### src/rtl/data_cache.sv
// Direct-mapped, write-back, write-allocate byte cache: 8 blocks x 4 bytes, 8-bit address.
// Misses stall the cpu through BUSYWAIT while a dirty victim is written back and the block is fetched.
module data_cache (
    input  logic        CLK,
    input  logic        RESET,
    input  logic        READ,
    input  logic        WRITE,
    input  logic [7:0]  ADDRESS,
    input  logic [7:0]  WRITEDATA,
    output logic [7:0]  READDATA,
    output logic        BUSYWAIT,
    output logic        MEM_READ,
    output logic        MEM_WRITE,
    output logic [5:0]  MEM_ADDRESS,
    output logic [31:0] MEM_WRITEDATA,
    input  logic [31:0] MEM_READDATA,
    input  logic        MEM_BUSYWAIT,
    output logic [1:0]  DEBUG_STATE
);

    typedef enum logic [1:0] {
        IDLE      = 2'd0,
        WRITEBACK = 2'd1,
        FETCH     = 2'd2
    } state_t;

    state_t      state;
    logic [31:0] data_mem [8];
    logic [2:0]  tag_mem  [8];
    logic [7:0]  valid;
    logic [7:0]  dirty;
    logic        mem_read_q;
    logic        mem_write_q;

    logic [2:0] addr_tag;
    logic [2:0] addr_index;
    logic [1:0] addr_offset;
    logic       hit;
    logic       request;

    assign addr_tag    = ADDRESS[7:5];
    assign addr_index  = ADDRESS[4:2];
    assign addr_offset = ADDRESS[1:0];
    assign request     = READ | WRITE;
    assign hit         = valid[addr_index] && (tag_mem[addr_index] == addr_tag);

    assign DEBUG_STATE = state;
    assign MEM_READ    = mem_read_q;
    assign MEM_WRITE   = mem_write_q;

    always_comb begin
        BUSYWAIT      = 1'b1;
        READDATA      = 8'h00;
        MEM_ADDRESS   = 6'h00;
        MEM_WRITEDATA = 32'h0;
        if (hit) begin
            READDATA = data_mem[addr_index][{addr_offset, 3'b000} +: 8];
        end
        case (state)
            IDLE: begin
                BUSYWAIT = request & ~hit;
            end
            WRITEBACK: begin
                // The victim goes back under its own stored tag, not the requested one.
                MEM_ADDRESS   = {tag_mem[addr_index], addr_index};
                MEM_WRITEDATA = data_mem[addr_index];
            end
            FETCH: begin
                MEM_ADDRESS = ADDRESS[7:2];
            end
            default: begin
                BUSYWAIT = 1'b1;
            end
        endcase
    end

    always_ff @(posedge CLK) begin
        if (RESET) begin
            state       <= IDLE;
            valid       <= 8'h00;
            dirty       <= 8'h00;
            mem_read_q  <= 1'b0;
            mem_write_q <= 1'b0;
        end else begin
            case (state)
                IDLE: begin
                    if (request && !hit) begin
                        if (valid[addr_index] && dirty[addr_index]) begin
                            state       <= WRITEBACK;
                            mem_write_q <= 1'b1;
                        end else begin
                            state      <= FETCH;
                            mem_read_q <= 1'b1;
                        end
                    end else if (WRITE && hit) begin
                        data_mem[addr_index][{addr_offset, 3'b000} +: 8] <= WRITEDATA;
                        dirty[addr_index] <= 1'b1;
                    end
                end
                WRITEBACK: begin
                    if (!MEM_BUSYWAIT) begin
                        dirty[addr_index] <= 1'b0;
                        state             <= FETCH;
                        mem_write_q       <= 1'b0;
                        mem_read_q        <= 1'b1;
                    end
                end
                FETCH: begin
                    // A pending store is applied on the following IDLE cycle as an ordinary hit.
                    if (!MEM_BUSYWAIT) begin
                        data_mem[addr_index] <= MEM_READDATA;
                        tag_mem[addr_index]  <= addr_tag;
                        valid[addr_index]    <= 1'b1;
                        dirty[addr_index]    <= 1'b0;
                        state                <= IDLE;
                        mem_read_q           <= 1'b0;
                    end
                end
                default: begin
                    state       <= IDLE;
                    mem_read_q  <= 1'b0;
                    mem_write_q <= 1'b0;
                end
            endcase
        end
    end

endmodule

### config.mk
export PLATFORM = asap7
export DESIGN_NAME = data_cache
export DESIGN_NICKNAME = d
export VERILOG_FILES = /design/src/rtl/data_cache.sv
export SDC_FILE = /design/constraint.sdc
export NUM_CORES = 1
export LEC_CHECK = 0
export ABC_AREA = 1
export BUFFER_PORTS_ARGS = -buffer_cell BUFx4_ASAP7_75t_R
export CAP_MARGIN = 20
export CORE_ASPECT_RATIO = 1.75
export CORE_MARGIN = 2.5
export CORE_UTILIZATION = 59
export CORNER = WC
export CTS_CLUSTER_SIZE = 16
export DETAILED_ROUTE_END_ITERATION = 12
export GPL_TIMING_DRIVEN = 0
export HOLD_SLACK_MARGIN = 6.0
export PLACE_DENSITY = 0.9
export REMOVE_ABC_BUFFERS = 1
export SLEW_MARGIN = 15
export SYNTH_ARGS = -nofsm -noshare
export SYNTH_HDL_FRONTEND = slang
export SYNTH_SLANG_ARGS = --single-unit
### constraint.sdc
# times in ps, capacitances in fF
create_clock -name CLK -period 1260 [get_ports CLK]
set_input_delay 126 -clock CLK [delete_from_list [all_inputs] [get_ports CLK]]
set_output_delay 126 -clock CLK [all_outputs]
set_load 3 [all_outputs]
==> results, run 1 <==
- The worst path in the final design needs a cycle of 1120 ps, including I/O delays and setup.
- The post-CTS setup buffer count is 0.
- In this run the critical register-to-register path is launched from tag_mem[1][0]$_DFFE_PP_.
- The largest net degree at the start of global routing is 42.
- The post-CTS resize count is 0.
- The final clock skew is 13.0 ps.
- In the final layout, the share of cells above drive strength 1 is 44.5%.
- The number of buffers inserted for hold repair after clock tree synthesis is 0.
- The latest clock arrival within the worst-skew pair is 136 ps.
- Data arrives at the worst endpoint at 994 ps.
- The run finished with clean final reports.
- The sequential share of the synthesized area is between 20% and 30%.
- The maximum fanout count along the critical path is 41.
- In this run, synthesis produced a sequential element count of 300.
- The post-synthesis instance area is 328 µm².
- The worst register-to-register path has a setup slack of 279 ps.
- The via count of the first global-routing pass came to ~21000.
- The summed negative setup slack over all endpoints is 0 ps.
- The count of antenna diodes in the layout is 0.
- The synthesized instance count is 2202.
- Buffers inserted during clock tree synthesis total 22.
- TritonCTS built the clock tree.
- The number of hold violations in the final report is 0.
- The endpoint identified for the worst register-to-register timing path is data_mem[4][29]$_DFFE_PP_.
- The post-route worst hold slack is 33.7 ps.
- Dividing the final minimum period by the clock period gives ~89%.
- The clock share of power is 27.5%.
- The class of the most critical setup path is primary input to output port.
- The final routed DRC violation total is 0.
- The worst pin sits at a relative slew slack of ~18%.
- The clock net sink count is 300.
- The maximum level of the CTS H-tree is 1.
- On the critical path, the stage with the largest delay is an instance of NOR2x1_ASAP7_75t_R.
- The global-route congestion overflow total is 0.
- The floorplan die height is 36.2 µm.
- The number of placed I/O pins is 104.
- A synthesized cell averages 0.149 µm².
- The maximum resistive drop on vdd is 973 µV.
- STA classifies the critical path startpoint as a primary input.
- The worst hold endpoint is DEBUG_STATE[0]$_SDFFE_PP0P_.
- The max-capacitance violation count is 0.
- Once detail routing completed, the nets flagged for antenna violations numbered 0.
- The mean routed wirelength per cell is 3.30 µm.
- Summed over all cells, the static leakage comes to 5.27 µW.
- The clock slew at the register clock pins of the worst setup and hold paths is 20 ps.
- Registers are responsible for 43.4% of the overall power.
- After legalization and detailed placement, the total HPWL measured 6630 µm.
- The synthesis-to-finish area growth is 15.4%.
- The most used cell along the critical path is BUFx6f_ASAP7_75t_R.
- The final core utilization is 69.2%.
- After floorplanning, the core was divided into 114 placement rows.
- The depth of the most critical reg-to-reg path is 25.
- Walking the worst path, the cells encountered are BUFx4, INVx8, NOR2x1, BUFx6f, BUFx6f, BUFx4f, BUFx3, BUFx4f, BUFx6f, BUFx6f, NAND2x1, OA211x2, OA21x2, INVx1, OR2x2, AO21x1, OA21x2, BUFx4.
- At the end of routability-driven placement, the weighted congestion stood at 0.571.
- The clock tree buffer depth is 3.
- The biggest area contributor in the post-synthesis netlist is DFFHQNx1_ASAP7_75t_R.
- Setup violations remaining at the end of the flow were counted as 0.
- The path category of the worst min-delay check is primary input to register.
- The initial DRC count is about 420.
- The cell chosen for the clock root is BUFx8_ASAP7_75t_R.
- The category of the worst setup path capture point is an output port.
- The async set-reset flop share out of synthesis is 0%.
- The final net count is 2535.
- The first-pass iteration count of the detailed router is 5.
- Setup repair after global routing left no endpoint under its margin.
- The max-slew violation total from the final report was 0.
- Together, buffers and inverters on the worst path number 11.
- The detailed-route wire length is about 8900 µm.
- At the pin with the least slew margin, the transition time is 263 ps.
- The startpoint identified for the worst hold timing path is RESET.
- The commonest register cell after synthesis is DFFHQNx1_ASAP7_75t_R.
- Overall power consumption after layout is estimated at between 600 and 700 µW.
- Buffers placed on the I/O ports in this run total 103.
- After synthesis, the netlist uses 37 different library cells.
- Ranked by total cell area, the synthesized netlist is headed by DFFHQNx1_ASAP7_75t_R, NAND3x2_ASAP7_75t_R, NAND2x2_ASAP7_75t_R, OAI21x1_ASAP7_75t_R, INVx1_ASAP7_75t_R.
- The top cell type's share of synthesized area is 26.7%.
- For this configuration, the core starts out at a cell density of 60.0%.
- Of the total power, the share spent switching nets is roughly 32%.
- The overall fraction of global-route tracks in use is 12.6%.
- The core area is 547 µm².
- The internal portion of the total power is around 420 µW.
- For this run, the number of Yosys warnings is 1.
- The number of vias after detailed routing is 21900.
- The floorplan step defined a die boundary enclosing around 830 µm².
- From left edge to right edge, the die measures about 23 µm.
- In this design, the largest share of critical-path delay is due to buffers and inverters.
- For this design the total switching power over the nets is between 200 and 250 µW.
- The power density over the cells is 1670 mW/mm².
- The first-pass GRT wire length is 12900 µm.
- The peak clock frequency supported by timing is around 890 MHz.
- On the worst path, the slowest cell contributes a delay of 94 ps.
- The required time of the worst setup path is ~1100 ps.
- The final-layout fill cell count is between 1500 and 2000.
- Counting instances, the worst hold path has a depth of 2.
- The logic gate share of total power is 29.1%.
- After detailed routing, the number of vias per cell comes to 8.09.
- The cell depth of the worst setup path is 18.
[worst max-delay path by stage]
stage | start | to | slack (ps)
floorplan | ADDRESS[2] | READDATA[4] | -642
global placement | ADDRESS[2] | READDATA[4] | -1275
detailed placement | ADDRESS[2] | data_mem[4][29]$_DFFE_PP_ | 75
CTS | ADDRESS[2] | READDATA[7] | 172
global route | ADDRESS[2] | READDATA[7] | 139
finish | ADDRESS[2] | READDATA[7] | 140
[cells in the mapped netlist (35+ instances only)]
library cell and n:
NOR2x1_ASAP7_75t_R 77, OA21x2_ASAP7_75t_R 35, INVx1_ASAP7_75t_R 317, DFFHQNx1_ASAP7_75t_R 300, BUFx2_ASAP7_75t_R 70, NAND2x2_ASAP7_75t_R 250, AO21x1_ASAP7_75t_R 73, OAI21x1_ASAP7_75t_R 311
AND3x1_ASAP7_75t_R 54, BUFx3_ASAP7_75t_R 62, NAND3x2_ASAP7_75t_R 241, NAND2x1_ASAP7_75t_R 123
[layout make-up]
| type | count | area [µm²] | share of cell area (%) |
|---|---|---|---|
| inverter | 321 | 14.6 | 3.86 |
| timing repair buffer | 454 | 60.3 | 15.9 |
| tap | 228 | 6.65 | 1.76 |
| clock buffer | 23 | 6.94 | 1.83 |
| multi-input combinational | 1383 | 202 | 53.5 |
| clock inverter | 1 | 0.0729 | 0.0193 |
| sequential | 300 | 87.5 | 23.1 |
[routing by layer]
| metal | vias up | global-route usage (%) | routed length (µm) |
|---|---|---|---|
| M1 | 7458 | - | - |
| M2 | 12100 | 22.6 | 2270 |
| M3 | 1980 | 29.0 | 4910 |
| M4 | 411 | 3.18 | 1150 |
| M5 | 4 | 5.73 | 598 |
| M6 | 2 | 0 | 10 |
| M7 | - | 0.114 | 1 |
[logic make-up after synthesis]
logic type             after synthesis  share of synthesized area (%)
AO/OA/AOI/OAI                      542                           19.0
XOR/XNOR                             1                         0.0534
buffers and inverters              519                           11.6
flip-flops                         300                           26.7
AND/OR/NAND/NOR                    840                           42.6
[registers in the layout, summed over array words and instances, names as in the netlist]
register / flops
data_mem: 256
tag_mem: 24
dirty: 8
valid: 8
DEBUG_STATE: 2
MEM_READ: 1
MEM_WRITE: 1
[worst register-to-register path, delay by kind of cell, from the launching register on]
kind	cells	stage delay, ps
AND/OR/NAND/NOR	11	344
buffers and inverters	13	464
AO/OA/AOI/OAI	1	75
flip-flops	1	73
[power groups by stage]
| stage | clock network [µW] | registers (µW) | logic, µW |
|---|---|---|---|
| final | 174 | 275 | 184 |
| after global routing | 178 | 276 | 189 |
| after CTS | 172 | 275 | 180 |
| after detailed placement | 0 | 282 | 178 |
| after global placement | 0 | 281 | 145 |
| after floorplan | 0 | 280 | 126 |
[through the flow]
stage	cells	worst slack (ps)	instance area [µm²]
floorplan	2004	-642	304
global placement	2335	-1275	321
CTS	2693	172	376
global route	2710	139	378
detailed placement	2669	75.0	369
finish	2710	140	378
[layout by cell type, fill, tap and decap left out, types with 2 or more instances in the layout]
| master | instances |
|---|---|
| BUFx4_ASAP7_75t_R | 103 |
| OA21x2_ASAP7_75t_R | 35 |
| OAI22x1_ASAP7_75t_R | 3 |
| AO21x2_ASAP7_75t_R | 11 |
| AND4x1_ASAP7_75t_R | 4 |
| INVx4_ASAP7_75t_R | 8 |
| BUFx8_ASAP7_75t_R | 3 |
| BUFx12_ASAP7_75t_R | 6 |
| INVx1_ASAP7_75t_R | 308 |
| NAND3x1_ASAP7_75t_R | 23 |
| BUFx4f_ASAP7_75t_R | 70 |
| BUFx3_ASAP7_75t_R | 37 |
| OR3x1_ASAP7_75t_R | 10 |
| AO22x1_ASAP7_75t_R | 9 |
| BUFx6f_ASAP7_75t_R | 219 |
| OR2x2_ASAP7_75t_R | 12 |
| AO221x1_ASAP7_75t_R | 15 |
| BUFx12f_ASAP7_75t_R | 2 |
| AOI22x1_ASAP7_75t_R | 22 |
| AND5x1_ASAP7_75t_R | 2 |
| AOI221x1_ASAP7_75t_R | 5 |
| AO32x1_ASAP7_75t_R | 19 |
| NOR3x1_ASAP7_75t_R | 3 |
| BUFx16f_ASAP7_75t_R | 29 |
| AOI21x1_ASAP7_75t_R | 24 |
| AO21x1_ASAP7_75t_R | 62 |
| AND2x2_ASAP7_75t_R | 30 |
| OAI21x1_ASAP7_75t_R | 311 |
| AND3x1_ASAP7_75t_R | 54 |
| INVx3_ASAP7_75t_R | 4 |
| NAND2x2_ASAP7_75t_R | 250 |
| DFFHQNx1_ASAP7_75t_R | 300 |
| OR4x1_ASAP7_75t_R | 2 |
| NAND2x1_ASAP7_75t_R | 123 |
| NOR2x1_ASAP7_75t_R | 77 |
| OA211x2_ASAP7_75t_R | 26 |
| NAND3x2_ASAP7_75t_R | 241 |
| NOR2x2_ASAP7_75t_R | 9 |
| BUFx10_ASAP7_75t_R | 8 |
No activity file was read; power rests on OpenSTA's default activity.
==> run 2: changes to the inputs <==
--- a/config.mk
+++ b/config.mk
@@ -9,14 +9,13 @@
 export BUFFER_PORTS_ARGS = -buffer_cell BUFx4_ASAP7_75t_R
 export CAP_MARGIN = 20
 export CORE_ASPECT_RATIO = 1.75
-export CORE_MARGIN = 2.5
 export CORE_UTILIZATION = 59
 export CORNER = WC
 export CTS_CLUSTER_SIZE = 16
 export DETAILED_ROUTE_END_ITERATION = 12
 export GPL_TIMING_DRIVEN = 0
 export HOLD_SLACK_MARGIN = 6.0
-export PLACE_DENSITY = 0.9
+export PLACE_DENSITY = 0.79
 export REMOVE_ABC_BUFFERS = 1
 export SLEW_MARGIN = 15
 export SYNTH_ARGS = -nofsm -noshare
==> run 2 against run 1 <==
  * Clock-buffer cell count unchanged
  * Global-route usage grew 0.86 points
  * Critical endpoint unchanged
  * Clock skew decreased by 0.93 ps
  * Non-clock buffer count down 17
  * Final cell count fell by 0.55%
  * Largest cell class unchanged
  * Cell area decreased by 0.73%
  * Fmax is 4.3% higher
  * Highest routed layer is now M5
  * Combinational power shrank 4%
==> results, run 2 (synthesis results as in run 1) <==
- The final routed DRC violation total is 0.
- The cell total after placement is 2665.
- The setup check on the worst reg-to-reg path leaves a slack of 358 ps.
- The startpoint type of the worst setup path is a primary input.
- The cell that appears most often on the critical path is BUFx4f_ASAP7_75t_R.
- The shortest clock period the worst path allows after layout is ~1100 ps.
- Counting along the longest clock path gives a buffer depth of 3.
- Row generation in the floorplan step produced 115 rows.
- The final net count is 2518.
- The required time of the worst setup path is approximately 1100 ps.
- The via count of the first global-routing pass is 19800.
- The root buffer cell chosen for the clock tree is BUFx8_ASAP7_75t_R.
- The number of buffers inserted for hold repair after clock tree synthesis is 0.
- The final-report setup violation count is 0.
- Of the total power, the clock network draws roughly 28%.
- Counting flops per register, the top entry is data_mem.
- The switching share of total power is a little under a third.
- Once the floorplan was initialized, standard cells occupied 59.4% of the core.
- After detailed routing, the average wire length per cell comes to 2.69 µm.
- Setup repair after global routing left no endpoint under its margin.
- The startpoint of the worst register-to-register path is DEBUG_STATE[0]$_SDFFE_PP0P_.
- After clock tree synthesis, the clock-pin slew on the worst setup and hold paths is 21 ps.
- The overall fraction of global-route tracks in use is 13.4%.
- The repair_antennas step left the layout with diodes totalling 0.
- The max-slew violation total from the final report is 0.
- The routed layout has 20400 vias.
- The leakage power of the design is around 5.2 µW.
- The post-route worst hold slack is 36.6 ps.
- The clock drives 300 sinks.
- The measured slew at the worst slew-check pin is 242 ps.
- Relative to the synthesized area, the layout overhead comes to 14.6%.
- The initial DRC count is 308.
- The internal portion of the total power is 423 µW.
- The worst pin sits at a relative slew slack of between 20 and 25%.
- The floorplan die area is between 600 and 700 µm².
- The endpoint identified for the worst register-to-register timing path is data_mem[4][23]$_DFFE_PP_.
- The flow ran to the end, and the final reports show no timing, DRC or antenna violations.
- The latest clock arrival within the worst-skew pair is ~130 ps.
- The floorplan die height is 33.2 µm.
- During I/O placement, the number of pins put on the boundary was 104.
- Traced cell by cell, the critical path runs through BUFx4, NOR2x1, BUFx4f, BUFx3, BUFx4f, BUFx3, BUFx4f, INVx4, BUFx16f, OA21x2, INVx1, OR2x2, AO21x1, OA21x2, BUFx4.
- The sequential power share is 44.0%.
- Using the TritonRoute via totals, the vias-per-cell ratio works out to approximately 7.6.
- Combinational logic burns 28.4% of the power.
- The worst hold path passes through 2 cells.
- The die width is approximately 20 µm.
- In this run the worst hold path is classified as primary input to register.
- CTS built an H-tree with a depth of 1.
- The share of post-route cells with drive strength above 1 is between 40 and 50%.
- The slowest stage of the critical path belongs to the cell NOR2x1_ASAP7_75t_R.
- The switching power of the nets is 195 µW.
- The count of nets left with antenna violations after detail routing is 0.
- Across the run, the number of max-cap violations was 0.
- STA classifies the critical path endpoint as an output port.
- TritonCTS built the clock tree.
- Clock skew on the completed layout was measured at 12.0 ps.
- The depth of the most critical reg-to-reg path is 18.
- Along the worst path, the maximum fanout reaches 41.
- The core area is 552 µm².
- The congestion estimate from routability-driven global placement came to 0.571.
- The non-filler instance count after layout is 2695.
- The number of buffers inserted by port buffering is 103.
- The first-pass GRT wire length is 11100 µm.
- The largest net degree at the start of global routing is 42.
- The post-CTS setup buffer count is 0.
- The number of hold violations in the final report was 0.
- The source of the worst hold timing path is RESET.
- The register with the most flip-flops in the layout has 256 of them.
- The peak per-stage delay on the critical path is 110 ps.
- The detailed-route wire length is 7250 µm.
- The library cell used most frequently in the layout, excluding fill and tap cells, is OAI21x1_ASAP7_75t_R.
- Power spread over the standard cell area amounts to 1660 mW/mm².
- The number of clock buffers added by TritonCTS is 22.
- The global-route congestion overflow total is 0.
- The first TritonRoute pass finished after 6 iterations.
- VDD sags by at most 1100 µV.
- Dividing the final minimum period by the clock period gives 85.2%.
- Post-CTS repair changed the size of 0 cells.
- The largest registers in the layout are data_mem: 256 flops, tag_mem: 24 flops.
- Detailed placement ended at an HPWL of 5490 µm.
- Leaving out fill and tap cells, the most frequent cells in the layout are OAI21x1_ASAP7_75t_R, INVx1_ASAP7_75t_R, DFFHQNx1_ASAP7_75t_R.
- The class of the most critical setup path is primary input to output port.
- The peak clock frequency supported by timing is approximately 930 MHz.
- The worst hold endpoint is valid[3]$_SDFFE_PP0P_.
- The data arrival time of the critical path is 948 ps.
## run 2: cell type report
class	instances	area, µm²
multi-input combinational	1383	203
fill	2213	176
sequential	300	87.5
timing repair buffer	437	57.4
inverter	321	14.6
clock buffer	23	6.94
tap	230	6.71
clock inverter	1	0.0729
## run 2: routing by layer
layer | wire length, µm | part of all wire (%) | global-route usage [%]
M2 | 2290 | 32 | 29.5
M4 | 859 | 12 | 2.64
M5 | 136 | 1.9 | 2.21
M7 | 0 | 0 | 0
M3 | 3970 | 55 | 30.2
M6 | 0 | 0 | 0
## run 2: worst max-delay path, delay by kind of cell
family / cells / cell delay (ps)
compound gates: 3 / 126
buf+inv: 10 / 487
simple gates: 2 / 152
## run 2: worst max path at each step
| stage | to | slack, ps | cells after the start | startpoint |
|---|---|---|---|---|
| 2_1_floorplan | READDATA[4] | -642 | 8 | ADDRESS[2] |
| 3_3_place_gp | READDATA[4] | -1294 | 10 | ADDRESS[2] |
| 3_5_place_dp | data_mem[5][0]$_DFFE_PP_ | 154 | 24 | ADDRESS[2] |
| 4_1_cts | READDATA[6] | 213 | 15 | ADDRESS[2] |
| 5_1_grt | READDATA[7] | 177 | 15 | ADDRESS[2] |
| 6_report | READDATA[7] | 186 | 15 | ADDRESS[2] |
## run 2: power by group through the flow
stage               logic (µW)  registers (µW)  clock network (µW)
floorplan                  126             280                   0
global placement           146             281                   0
detailed placement         175             281                   0
global route               183             275                 177
finish                     177             274                 172
CTS                        176             274                 171
## run 2: stage by stage
step           setup WS, ps  setup TNS, ps  util [%]  instance area (µm²)  total power [µW]
6_report                186              0      68.1                  376               623
5_1_grt                 177              0      68.1                  376               635
4_1_cts                 213              0      68.0                  375               621
3_5_place_dp            154              0      66.7                  368               456
3_3_place_gp          -1294        -280299      58.2                  321               426
2_1_floorplan          -642        -126940         -                  304               405
==> run 3: changes to the inputs <==
--- a/config.mk
+++ b/config.mk
@@ -5,7 +5,6 @@
 export SDC_FILE = /design/constraint.sdc
 export NUM_CORES = 1
 export LEC_CHECK = 0
-export ABC_AREA = 1
 export BUFFER_PORTS_ARGS = -buffer_cell BUFx4_ASAP7_75t_R
 export CAP_MARGIN = 20
 export CORE_ASPECT_RATIO = 1.75
==> run 3 against run 2 <==
  * Non-clock buffer count is 98 lower
  * Final cell count up 10%
  * Critical endpoint is now READDATA[1]
  * Combinational power fell by 43%
  * Critical path type unchanged
  * Worst setup slack worse by 49 ps
  * Synthesized cell count is 23% higher
  * First-iteration DRC count grew to 4.0 times the previous value
  * Clock power about the same
==> results, run 3 <==
- After Yosys synthesis, XOR and XNOR cells account for 0% of the synthesized area.
- For this configuration, the core starts out at a cell density of between 50% and 60%.
- The largest net degree at the start of global routing is 48.
- The highest-delay cell along the critical path is NAND2x1_ASAP7_75t_R.
- In the final routing, the length of wire on M2 measures 2690 µm.
- The number of placed I/O pins is ~100.
- At the pin with the least slew margin, the transition time is 227 ps.
- In this run the deepest clock path goes through 3 buffers.
- The max-slew violation total from the final report is 0.
- The data arrival time of the critical path is 996 ps.
- In the layout the commonest cells are AND3x1_ASAP7_75t_R, DFFHQNx1_ASAP7_75t_R, AO221x1_ASAP7_75t_R.
- The class of the most critical setup path is primary input to output port.
- The most used cell along the critical path is BUFx4f_ASAP7_75t_R.
- Once detail routing completed, the nets flagged for antenna violations numbered 0.
- Of all cell types, the one taking the most synthesized area is DFFHQNx1_ASAP7_75t_R.
- The floorplan step set the die height to 32.9 µm.
- Setup repair after global routing left no endpoint under its margin.
- The initial DRC count is 1244.
- The floorplan die area is 647 µm².
- The number of vias after detailed routing is a little under 30000.
- Yosys instantiated no cell more often than AND3x1_ASAP7_75t_R.
- The worst register-to-register path begins at tag_mem[7][0]$_DFFE_PP_.
- The max-capacitance violation count is 0.
- The repair_antennas step left the layout with diodes totalling 0.
- The final net count is 2798.
- The post-CTS setup buffer count is 0.
- The M4 routed wirelength is between 1500 and 2000 µm.
- The most critical setup path has its endpoint at READDATA[1].
- During placement, the flow inserted port buffers numbering 103.
- The clock net sink count is 300.
- The area occupied by multi-input gates is 199 µm².
- After clock tree synthesis, the clock-pin slew on the worst setup and hold paths is 22 ps.
- The first-pass GRT wire length is 14400 µm.
- After synthesis, flip-flops and latches occupy 27.2% of the total area.
- For this design the static power due to leakage is 5.16 µW.
- The overall fraction of global-route tracks in use is 17.3%.
- The final weighted congestion of routability-driven global placement is 0.580.
- Setup violations remaining at the end of the flow were counted as 0.
- The final routed DRC violation total is 0.
- Dividing total power by cell area gives a power density of about 1400 mW/mm².
- The register with the highest flop count is data_mem.
- The commonest non-fill, non-tap cell in the layout is AND3x1_ASAP7_75t_R.
- For this block, the routed nets add up to 9630 µm of wire.
- CTS built an H-tree with a depth of 1.
- The category of the worst setup path capture point is an output port.
- The cell sitting at the root of the clock tree is a BUFx8_ASAP7_75t_R.
- The path category of the worst min-delay check is primary input to register.
- After synthesis, the largest family of logic cells by area is simple AND/OR/NAND/NOR gates.
- In the detailed route, the total length drawn on M3 is ~4800 µm.
- The register cell area after layout is about 87 µm².
- The number of storage elements in the synthesis netlist is 300.
- The depth of the most critical reg-to-reg path is 17.
- The latest clock arrival within the worst-skew pair is 135 ps.
- The tightest hold path in the finished design has a slack of between 40 and 50 ps.
- For the worst setup path, the data required time is 1134 ps.
- The area share of and/or/nand/nor cells after synthesis is 39.1%.
- Compared with the post-synthesis result, the final layout area differs by 10.2%.
- Sorting the synthesized cells by how often they occur yields AND3x1_ASAP7_75t_R, BUFx2_ASAP7_75t_R, DFFHQNx1_ASAP7_75t_R.
- Summing the areas of all compound-gate instances in the mapped netlist gives 22.8% of the synthesized area.
- The share of post-route cells with drive strength above 1 is around a fifth.
- The number of hold violations in the final report is 0.
- Clock tree synthesis inserted a total of 22 buffers.
- After technology mapping, the gate count stands at 2711.
- After synthesis the cells add up to 322 µm².
- The via count of the first global-routing pass is 25800.
- The number of flip-flops under the largest register name is 256.
- The mean routed wirelength per cell is 3.24 µm.
- Setup slack on the worst reg-to-reg path comes out at 383 ps.
- The number of unique standard cell types used by synthesis is 35.
- In this run the worst setup path begins at ADDRESS[2].
- Global routing finished with a remaining overflow of 0.
- Hold repair after CTS inserted 0 buffers.
- After synthesis, the mean cell area works out to 0.119 µm².
- The wire-length estimate of the detail-placed layout is 6800 µm.
- In this run the horizontal extent of the chip is 19.7 µm.
- The total area inside the core boundary comes to 542 µm².
- Of the available clock period, the critical path in the final layout requires 89.1%.
- By area the synthesized netlist is led by DFFHQNx1_ASAP7_75t_R, AND3x1_ASAP7_75t_R, AO221x1_ASAP7_75t_R, NOR3x1_ASAP7_75t_R, BUFx2_ASAP7_75t_R.
- The final-layout fill cell count is 2653.
- The count of synthesis-stage warnings from yosys is 1.
- Gates resized during post-CTS repair numbered 0.
- The largest registers in the layout are data_mem: 256 flops, tag_mem: 24 flops.
- The capture instance of the worst register-to-register path is data_mem[7][20]$_DFFE_PP_.
- Across all setup checks in the final design, the least slack found is 138 ps.
- The commonest register cell after synthesis is DFFHQNx1_ASAP7_75t_R.
- VDD sags by at most 807 µV.
- For this run, the slowest stage of the critical path takes 107 ps.
- After detailed routing, the number of vias per cell comes to 9.83.
- The floorplan has 114 rows.
- In this run the worst path has a maximum fanout of 47.
- The final clock skew is 14.1 ps.
- The async set-reset flop share out of synthesis is 0%.
- The shortest clock period the worst path allows after layout is about 1100 ps.
- Of the total synthesized cell area, the portion taken by full adders, half adders and majority gates is 0%.
- TritonCTS built the clock tree.
- Based on the critical path, the design can be clocked at up to 891 MHz.
- The first-pass iteration count of the detailed router is 5.
- The worst relative slew slack is between 20 and 30%.
- The post-placement worst setup slack is 124 ps.
- In this run the biggest area consumer among cell types represents 27.2% of the synthesized area.
- The run finished with clean final reports.
- The startpoint type of the worst setup path is a primary input.
- Traced cell by cell, the critical path runs through BUFx4, NOR2x1, NAND2x1, BUFx6f, BUFx4f, BUFx6f, BUFx3, BUFx4f, BUFx4f, OAI22x1, OR4x1, OR2x2, OA211x2, OA21x2, BUFx4.
[run 3: cell count changes after synthesis, moves of 58 or more]
cell                 delta
AND3x1_ASAP7_75t_R    +610
OAI21x1_ASAP7_75t_R   -304
BUFx2_ASAP7_75t_R     +253
NAND2x2_ASAP7_75t_R   -250
AO221x1_ASAP7_75t_R   +244
NAND3x2_ASAP7_75t_R   -241
NOR3x1_ASAP7_75t_R    +150
OR4x1_ASAP7_75t_R     +124
OR3x1_ASAP7_75t_R     +103
NAND2x1_ASAP7_75t_R    -74
INVx1_ASAP7_75t_R      -64
BUFx3_ASAP7_75t_R      -58
[run 3: worst min-delay path by stage]
stage	start	endpoint	slack [ps]	cells past startpoint
finish	ADDRESS[7]	tag_mem[7][2]$_DFFE_PP_	50	2
global placement	valid[5]$_SDFFE_PP0P_	valid[5]$_SDFFE_PP0P_	97	2
floorplan	valid[5]$_SDFFE_PP0P_	valid[5]$_SDFFE_PP0P_	95	2
CTS	ADDRESS[6]	tag_mem[4][1]$_DFFE_PP_	49	2
detailed placement	valid[4]$_SDFFE_PP0P_	valid[4]$_SDFFE_PP0P_	100	2
global route	ADDRESS[5]	tag_mem[5][0]$_DFFE_PP_	48	2
[run 3: layer usage]
layer	global-route usage, %	share of wire (%)	vias up
M1	-	-	10200
M2	38.0	28	15400
M3	36.2	50	3203
M4	4.36	17	351
M5	5.16	4.7	16
M6	0.223	0.33	0
M7	0	0	-
[run 3: area by class of cell]
class	count	share of cell area [%]
repair buffers	339	12.2
well taps	228	1.88
flip-flops and latches	300	24.7
inverters	254	3.15
clock buffers	23	1.96
clock inverters	1	0.0206
multi-input cells	1828	56.2
[run 3: worst max-delay path: cells and delay by family]
family	cells	cell delay, ps
buf+inv	8	389
simple gates	4	326
compound gates	3	125
[run 3: kinds of logic after synthesis]
group,Yosys count
simple gates,1281
buf+inv,583
flops,300
compound gates,547
[run 3: per-stage QoR]
stage                     utilization (%)  setup TNS, ps  total power (µW)  area, µm²  cells
final                                65.4              0               512        355   2973
after global routing                 65.4              0               519        355   2973
after CTS                            65.4              0               509        355   2973
after detailed placement             64.1              0               342        348   2949
after global placement               58.1        -592137               362        315   2713
after floorplan                         -        -378987               335        298   2382
[run 3: power by group]
group / switching, µW / internal [µW] / leakage (µW) / total, µW
clock network: 82.9 / 91.8 / 0.152 / 175
logic: 51.5 / 45.2 / 4.23 / 101
registers: 4.08 / 231 / 0.771 / 236
total: 138 / 368 / 5.16 / 512
